==> src/rtl/uart_pkg.sv <==
// uart_pkg
// Shared definitions for the UART receive path.
//   UART_DATA_W          : width of a received UART word
//   UART_RX_FIFO_DEPTH   : default entry count of the receive FIFO
//   uart_rx_entry_t      : one stored word with its line-error tag
package uart_pkg;

  localparam int UART_DATA_W        = 8;
  localparam int UART_RX_FIFO_DEPTH = 16;

  typedef struct packed {
    logic                   err;
    logic [UART_DATA_W-1:0] data;
  } uart_rx_entry_t;

endpackage

==> src/rtl/uart_fifo_mem.sv <==
// uart_fifo_mem
// Storage array for the receive FIFO. Writes are synchronous; reads are
// combinational from the addressed entry. The array has no reset.
// Ports:
//   i_clk      : clock
//   i_wr_en    : write strobe
//   i_wr_addr  : write index
//   i_wr_data  : word written at i_wr_addr
//   i_rd_addr  : read index
//   o_rd_data  : contents of entry i_rd_addr
module uart_fifo_mem #(
  parameter int WIDTH = 9,
  parameter int DEPTH = 16,
  parameter int AW    = $clog2(DEPTH)
) (
  input  logic             i_clk,
  input  logic             i_wr_en,
  input  logic [AW-1:0]    i_wr_addr,
  input  logic [WIDTH-1:0] i_wr_data,
  input  logic [AW-1:0]    i_rd_addr,
  output logic [WIDTH-1:0] o_rd_data
);

  logic [WIDTH-1:0] r_mem [DEPTH];

  always_ff @(posedge i_clk) begin
    if (i_wr_en) begin
      r_mem[i_wr_addr] <= i_wr_data;
    end
  end

  assign o_rd_data = r_mem[i_rd_addr];

endmodule

==> src/rtl/uart_rx_fifo.sv <==
// uart_rx_fifo
// Receive-side FIFO between the UART deserialiser and the host. Each entry
// holds a word plus its framing/parity error tag. Read data is registered
// and qualified by a one-cycle o_rd_valid strobe.
// Ports:
//   i_clk, i_rst        : clock, asynchronous active-high reset
//   i_flush             : synchronous clear of pointers, count and overflow
//   i_wr_en/data/err    : write request, word and error tag
//   i_rd_en             : read request
//   o_rd_data/err/valid : registered read word, its tag, and valid strobe
//   o_full, o_empty     : occupancy == DEPTH / == 0
//   o_almost_full       : occupancy >= AF_THRESH
//   o_count             : occupancy
//   o_overflow          : sticky, a write was dropped; cleared by i_ovf_clr
module uart_rx_fifo
  import uart_pkg::*;
#(
  parameter int DATA_W    = UART_DATA_W,
  parameter int DEPTH     = UART_RX_FIFO_DEPTH,
  parameter int AF_THRESH = DEPTH - 2
) (
  input  logic                     i_clk,
  input  logic                     i_rst,
  input  logic                     i_flush,
  input  logic                     i_wr_en,
  input  logic [DATA_W-1:0]        i_wr_data,
  input  logic                     i_wr_err,
  input  logic                     i_rd_en,
  output logic [DATA_W-1:0]        o_rd_data,
  output logic                     o_rd_err,
  output logic                     o_rd_valid,
  output logic                     o_full,
  output logic                     o_empty,
  output logic                     o_almost_full,
  output logic [$clog2(DEPTH):0]   o_count,
  output logic                     o_overflow,
  input  logic                     i_ovf_clr
);

  localparam int AW = $clog2(DEPTH);
  localparam logic [AW:0] ONE    = {{AW{1'b0}}, 1'b1};
  localparam logic [AW:0] AF_LVL = AF_THRESH[AW:0];

  // Pointers carry one extra wrap bit so full and empty are distinguishable.
  logic [AW:0]       r_wr_ptr;
  logic [AW:0]       r_rd_ptr;
  logic [AW:0]       r_count;
  logic              r_overflow;
  logic [DATA_W-1:0] r_rd_data;
  logic              r_rd_err;
  logic              r_rd_valid;

  logic              w_full;
  logic              w_empty;
  logic              w_rd_accept;
  logic              w_wr_accept;
  logic              w_ovf_set;
  logic [DATA_W:0]   w_rd_entry;

  assign w_empty = (r_wr_ptr == r_rd_ptr);
  assign w_full  = (r_wr_ptr[AW-1:0] == r_rd_ptr[AW-1:0]) &&
                   (r_wr_ptr[AW] != r_rd_ptr[AW]);

  // Flush outranks both ports, so it suppresses both accepts here. A read
  // on an empty FIFO is ignored even if a write arrives in the same cycle.
  assign w_rd_accept = i_rd_en & ~w_empty & ~i_flush;
  // A full FIFO still takes a write when a read frees a slot in the same cycle.
  assign w_wr_accept = i_wr_en & ~i_flush & (~w_full | w_rd_accept);
  assign w_ovf_set   = i_wr_en & ~i_flush & w_full & ~w_rd_accept;

  uart_fifo_mem #(
    .WIDTH (DATA_W + 1),
    .DEPTH (DEPTH),
    .AW    (AW)
  ) u_mem (
    .i_clk     (i_clk),
    .i_wr_en   (w_wr_accept),
    .i_wr_addr (r_wr_ptr[AW-1:0]),
    .i_wr_data ({i_wr_err, i_wr_data}),
    .i_rd_addr (r_rd_ptr[AW-1:0]),
    .o_rd_data (w_rd_entry)
  );

  always_ff @(posedge i_clk or posedge i_rst) begin
    if (i_rst) begin
      r_wr_ptr   <= '0;
      r_rd_ptr   <= '0;
      r_count    <= '0;
      r_overflow <= 1'b0;
      r_rd_data  <= '0;
      r_rd_err   <= 1'b0;
      r_rd_valid <= 1'b0;
    end else if (i_flush) begin
      // Storage and the last read word are deliberately left untouched.
      r_wr_ptr   <= '0;
      r_rd_ptr   <= '0;
      r_count    <= '0;
      r_overflow <= 1'b0;
      r_rd_valid <= 1'b0;
    end else begin
      r_rd_valid <= w_rd_accept;
      if (w_wr_accept) begin
        r_wr_ptr <= r_wr_ptr + ONE;
      end
      if (w_rd_accept) begin
        r_rd_ptr  <= r_rd_ptr + ONE;
        r_rd_data <= w_rd_entry[DATA_W-1:0];
        r_rd_err  <= w_rd_entry[DATA_W];
      end
      case ({w_wr_accept, w_rd_accept})
        2'b10:   r_count <= r_count + ONE;
        2'b01:   r_count <= r_count - ONE;
        default: r_count <= r_count;
      endcase
      // Setting wins over a simultaneous clear so a drop is never missed.
      if (w_ovf_set) begin
        r_overflow <= 1'b1;
      end else if (i_ovf_clr) begin
        r_overflow <= 1'b0;
      end
    end
  end

  assign o_rd_data     = r_rd_data;
  assign o_rd_err      = r_rd_err;
  assign o_rd_valid    = r_rd_valid;
  assign o_full        = w_full;
  assign o_empty       = w_empty;
  assign o_almost_full = (r_count >= AF_LVL);
  assign o_count       = r_count;
  assign o_overflow    = r_overflow;

endmodule

==> config.mk <==
export PLATFORM = ihp-sg13g2
export DESIGN_NAME = uart_rx_fifo
export DESIGN_NICKNAME = d
export VERILOG_FILES = /design/src/rtl/uart_pkg.sv /design/src/rtl/uart_fifo_mem.sv /design/src/rtl/uart_rx_fifo.sv
export SDC_FILE = /design/constraint.sdc
export NUM_CORES = 1
export LEC_CHECK = 0
export ABC_AREA = 1
export ABC_CLOCK_PERIOD_IN_PS = 2200
export BUFFER_PORTS_ARGS = -buffer_cell sg13g2_buf_2
export CAP_MARGIN = 20
export CORE_UTILIZATION = 50
export CTS_CLUSTER_DIAMETER = 150
export DETAILED_ROUTE_END_ITERATION = 6
export PLACE_DENSITY = 0.69
export SKIP_CTS_REPAIR_TIMING = 1
export SLEW_MARGIN = 25
export SYNTH_ARGS = -nofsm -noshare
export SYNTH_HDL_FRONTEND = slang
export SYNTH_HIERARCHICAL = 1
export SYNTH_SLANG_ARGS = --single-unit
export TNS_END_PERCENT = 20
==> constraint.sdc <==
create_clock -name i_clk -period 2.2 [get_ports i_clk]
set_input_delay 0.11 -clock i_clk [delete_from_list [all_inputs] [get_ports i_clk]]
set_output_delay 0.11 -clock i_clk [all_outputs]
set_load 0.05 [all_outputs]
Yosys cells after proc, flatten, opt, wreduce, memory -nomap -nowiden
Memory sizes are Yosys's and may differ from the RTL's. A register that Yosys moved wholly into a read port is not among the register bits.
Cells that the tools add are included.
Widths: inputs -> output; s select.
- memories kept: 1
- memory bits (writable): 144
- register bits after elaboration: 17
- output and inout bits: 19
- word-level logic and storage cells: 45
- memory list (name ; words ; width ; read ports ; clocked after memory_dff ; wr ports ; RTL line ; text):
    u_mem.r_mem ; 16 ; 9 ; 1 ; 1 ; 1 ; uart_fifo_mem.sv:24 ; logic [WIDTH-1:0] r_mem [DEPTH];
- reductions and logical operators: 6
- equal/unequal tests: 5
- order comparisons: 1
- bitwise logic cells: 11
- mux-type cells: 12
- $add $sub $neg: 4
- operators with widths (cell ; number):
    $mux 5 ; 5
    $add 5x1->5 const B ; 3
    $pmux 5 s2 ; 1
    $and 1x1->1 ; 6
    $mux 1 ; 6
    $reduce_bool 3->1 ; 2
    $eq 5x5->1 ; 1
    $ge 5x4->1 const B ; 1
    $sub 5x1->5 const B ; 1
    $eq 4x4->1 ; 1
    $not 1->1 ; 4
    $reduce_bool 2->1 ; 2
    $eq 2x1->1 const B ; 1
    $eq 2x2->1 const B ; 1
    $reduce_and 2->1 ; 1
    $logic_and 1x1->1 ; 1
    $ne 1x1->1 ; 1
    $or 1x1->1 ; 1

Longest topological paths before layout
- depth after elaboration: 9
- depth in mapped cells: 15

Cells and area by module
Netlist, hierarchy kept.
- by module, submodules not included (module ; area each (um2) ; instances ; cells each ; seq. area each (um2)):
    uart_fifo_mem ; 13406.6 ; 1 ; 881 ; 7054.4
    uart_rx_fifo ; 2425.9 ; 1 ; 151 ; 1273.7

Worst setup path before layout
No wires, ideal clock.
- kind: register -> register
- from: reg r_wr_ptr[1]
- to: mem u_mem.r_mem[0][7]
- required time: 2.072 ns
- path slack: 0.292 ns
- stages on the path, launching flop included: 13
- data arrival time: 1.779 ns
- cells stage by stage: dfrbpq_1 -> xnor2_1 -> nand2_1 -> nor3_1 -> nor2b_2 -> nor2_2 -> inv_1 -> nor3_2 -> nand2_1 -> buf_4 -> buf_4 -> nand2_1 -> o21ai_1
- RTL lines (what ; RTL line ; text):
    start, declared ; uart_rx_fifo.sv:45 ; logic [AW:0] r_wr_ptr;
    start signal, assigned ; uart_rx_fifo.sv:103 ; r_wr_ptr <= r_wr_ptr + ONE;
    $eq 4x4->1 ; uart_rx_fifo.sv:61 ; assign w_full = (r_wr_ptr[AW-1:0] == r_rd_ptr[AW-1:0]) &&
    $logic_and 1x1->1 ; uart_rx_fifo.sv:61 ;
    net o_full ; uart_rx_fifo.sv:32 ; output logic o_full,
    $not 1->1 ; uart_rx_fifo.sv:68 ; assign w_wr_accept = i_wr_en & ~i_flush & (~w_full | w_rd_accept);
    $or 1x1->1 ; uart_rx_fifo.sv:68 ;
    $and 1x1->1 ; uart_rx_fifo.sv:68 ;
    net w_wr_accept ; uart_rx_fifo.sv:56 ; logic w_wr_accept;
    $mux 1 ; uart_fifo_mem.sv:27 ; if (i_wr_en) begin
    $mux 1 (not written as such) ; uart_fifo_mem.sv:28 ; r_mem[i_wr_addr] <= i_wr_data;
    end, declared ; uart_fifo_mem.sv:24 ;
The timed path passes the listed nets, and every way through them passes these cells.

Final worst setup path
- from: reg r_wr_ptr[1]
- to: mem u_mem.r_mem[7][5]
- word-level cells in the longest chain between the ends: 8
- RTL lines (what ; RTL line ; text):
    $eq 5x5->1 ; uart_rx_fifo.sv:60 ; assign w_empty = (r_wr_ptr == r_rd_ptr);
    $not 1->1 ; uart_rx_fifo.sv:66 ; assign w_rd_accept = i_rd_en & ~w_empty & ~i_flush;
    $and 1x1->1 (2 in a row) ; uart_rx_fifo.sv:66 ;
    $or 1x1->1 * ; uart_rx_fifo.sv:68 ;
    $and 1x1->1 * ; uart_rx_fifo.sv:68 ;
    net w_wr_accept ; uart_rx_fifo.sv:56 ;
    $mux 1 * ; uart_fifo_mem.sv:27 ;
    $mux 1 (not written as such) * ; uart_fifo_mem.sv:28 ;
Mark *: on every way through the listed nets, which the timed path passes. The rest lies on a longest branch.

==> impl_results.md <==
* Status: finished with violations
* Failing checks: max-fanout violations
* Routed WL at 29950 um
* Min-delay worst type: in -> reg
* Total negative slack at 0 ns
* Site row count at 46
* Setup violators final at 0
* Largest net degree at the start of global routing at 17
* Yosys warns at 4
* Final Worst Setup Slack at 0.1909 ns
* Max-slew violations at 0
* Clk pwr share at 36.2%
* R2r endpoint: u_mem/r_mem[7][5]
* CTS root buffer: buf_8
* Most frequent cells in the layout: nand2_1, dfrbpq_1, o21ai_1
* Seq cells post-synth at 170
* Leakage at 0.8669 uW
* Seq/Total Area, Yosys at 52.60%
* Sw Share at 20.23%
* P_sw at 1788 uW
* DRT Metal2 WL at 14840 um
* Reg2reg setup slack at 0.19 ns
* Mapped Cells at 1032
* DP Worst Slack at 0.2085 ns
* Via density at 5.585
* Vias in the first global route at 7122
* FMAX at 497.7 MHz
* Well tap count at 0
* Total clock buffers created by CTS at 49
* Final Hold Viols at 0
* Crit path time final at 2.009 ns
* DR WL Metal3 at 13890 um
* Share of layout cells above drive strength 1 at 8.096%
* Placer Congestion at 0.4419
* Worst skew pair latency at 0.37 ns
* RSZ-0062 raised after global routing: no
* Int Power at 7052 uW
* Distinct cell type count after synthesis at 28
* Setup Crit Path Kind: reg -> reg
* Die X at 212.9 um
* Htree depth at 5
* Grt ovf at 0
* Dpl hpwl at 22300 um
* Via count at 7244
* Final core occ at 60.03%
* Pre-antenna DRT Iters at 5
* R2R cell count at 12
* Total track usage at 8.795%
* DR iter-0 viols at 331
* Per-cell routed wire length at 23.09 um
* Routed Antenna Nets at 0
* Slew of the pin with the lowest slew margin at 0.4019 ns
* Initial Util at 51.27%
* CP startpoint: r_wr_ptr[1]
* Maximum vdd drop at 8.452 mV
* # port buffers at 33
* Vert. Die Dim at 212.9 um
* Netlist Area Pre-Place at 0.01583 mm^2
* Post-route DRC at 0
* Initial antenna violation count at 0
* Max FO, Critical Path at 8
* Area grow syn2layout at 17.09%
* Core ar. at 0.03088 mm^2
* Period utilization at 91.32%
* Crit path capture: u_mem/r_mem[7][5]
* Max-Cap Viols at 0
* Global-route wire length before repair at 46120 um
* Crit path launch type: flop
* WL Metal4 at 1213 um
* Syn avg cell area at 15.34 um^2
* # IOs at 34
* Nature of the critical path endpoint: flop
* Clock sinks at 170
* Max-fanout violation count at 1
* Share of power burned in registers at 52.2%
* Placed Cells at 1228
* Clock Tree Buf Depth at 3
* Commonest non-fill, non-tap cell in the layout: nand2_1
* Fillers at 1654
* Critical Path AT at 2.24 ns
* # diodes at 0
* Uppermost layer routed: Metal5
* Die area at 0.04535 mm^2
* Nets at 1304
* Rel. slew slack at 83.97%
* Final std cells w/o fill at 1297
* CTS tree: built
* Post-Route Skew at 0.008698 ns
* WP data required at 2.43 ns
* Reg-to-reg startpoint: r_wr_ptr[1]
* Hold slack at 0.01468 ns
* Pwr Density at 477.0 mW/mm^2
* Clock Pin Slew Worst Setup and Hold Paths at 0.03 ns
* Share of total power in combinational logic at 11.6%
## power by group through the flow
stage	logic, uW	registers (uW)	clock network, uW
3_5_place_dp	1010	4650	0
5_1_grt	1130	4640	3350
6_report	1030	4610	3200
4_1_cts	1010	4620	3210
2_1_floorplan	599	4780	0
3_3_place_gp	993	4650	0
## Yosys cell counts (all sizes together)
library cell | count | area share (%)
nor2b | 6 | 0.41
nand4 | 1 | 0.069
nand3 | 98 | 5.6
nor4 | 1 | 0.14
nor2 | 53 | 2.5
inv | 85 | 3.0
mux2 | 9 | 1.0
dfrbpq | 170 | 53
nand2 | 279 | 13
o21ai | 145 | 8.3
and3 | 1 | 0.080
buf | 71 | 6.4
tiehi | 1 | 0.046
a21oi | 38 | 2.2
xnor2 | 8 | 0.73
nor3 | 9 | 0.61
nand2b | 57 | 3.3
## worst min path at each step
stage | startpoint | to | slack (ns) | cells past startpoint
floorplan | i_flush | r_wr_ptr[1] | 0.17 | 1
global placement | i_ovf_clr | o_overflow | 0.25 | 2
detailed placement | i_ovf_clr | o_overflow | 0.26 | 2
CTS | i_ovf_clr | o_overflow | -0.14 | 2
global route | i_rd_en | o_rd_valid | 0.002 | 3
finish | i_rd_en | o_rd_valid | 0.01 | 3
## metrics by stage
step	cell area [um^2]	power, uW
after detailed placement	16820	5660
after global routing	18540	9121
after floorplan	16870	5381
after global placement	16820	5644
final	18540	8842
after CTS	18370	8846
## area by class of cell
class                   count  area [um^2]  share of cell area, %
flip-flops and latches    170         8328                  44.93
multi-input cells         705         6000                  32.37
clock buffers              49         1504                  8.114
repair buffers            134         1129                  6.088
tie cells                 144         1045                  5.638
inverters                  85        477.2                  2.574
clock inverters            10        54.43                 0.2936
## flip-flops by register name, summed over array words and instances (netlist names)
signal	flops
o_count	5
o_overflow	1
o_rd_data	8
o_rd_err	1
o_rd_valid	1
r_rd_ptr	5
r_wr_ptr	5
u_mem/r_mem	144
## per-layer routing
| layer | global-route usage [%] | up-vias |
|---|---|---|
| Metal5 | 0 | - |
| Metal4 | 0.2337 | 4 |
| Metal3 | 14.89 | 193 |
| Metal2 | 20.61 | 3219 |
| Metal1 | - | 3828 |
## cell families (layout without fill, tap and decap cells)
kind of cell	count (synthesis)	count (layout)	share of synthesized area [%]
AND/OR/NAND/NOR	505	505	25.61
buffers and inverters	156	278	9.455
flip-flops	170	170	52.60
multiplexers	9	9	1.031
XOR/XNOR	8	8	0.7334
other	1	144	0.04584
AO/OA/AOI/OAI	183	183	10.52
## critical path: stages, from the launching register on
cell and delay (ns):
dfrbpq_1 0.27, xnor2_1 0.10, nand2_1 0.06, nor2_1 0.05, nand2_2 0.05, nand2_2 0.09, nor2_2 0.18, nor2b_2 0.10
nor2_2 0.14, and3_1 0.22, nand2_1 0.32, buf_1 0.19, o21ai_1 0.11
(Power assumes the default switching activity.)
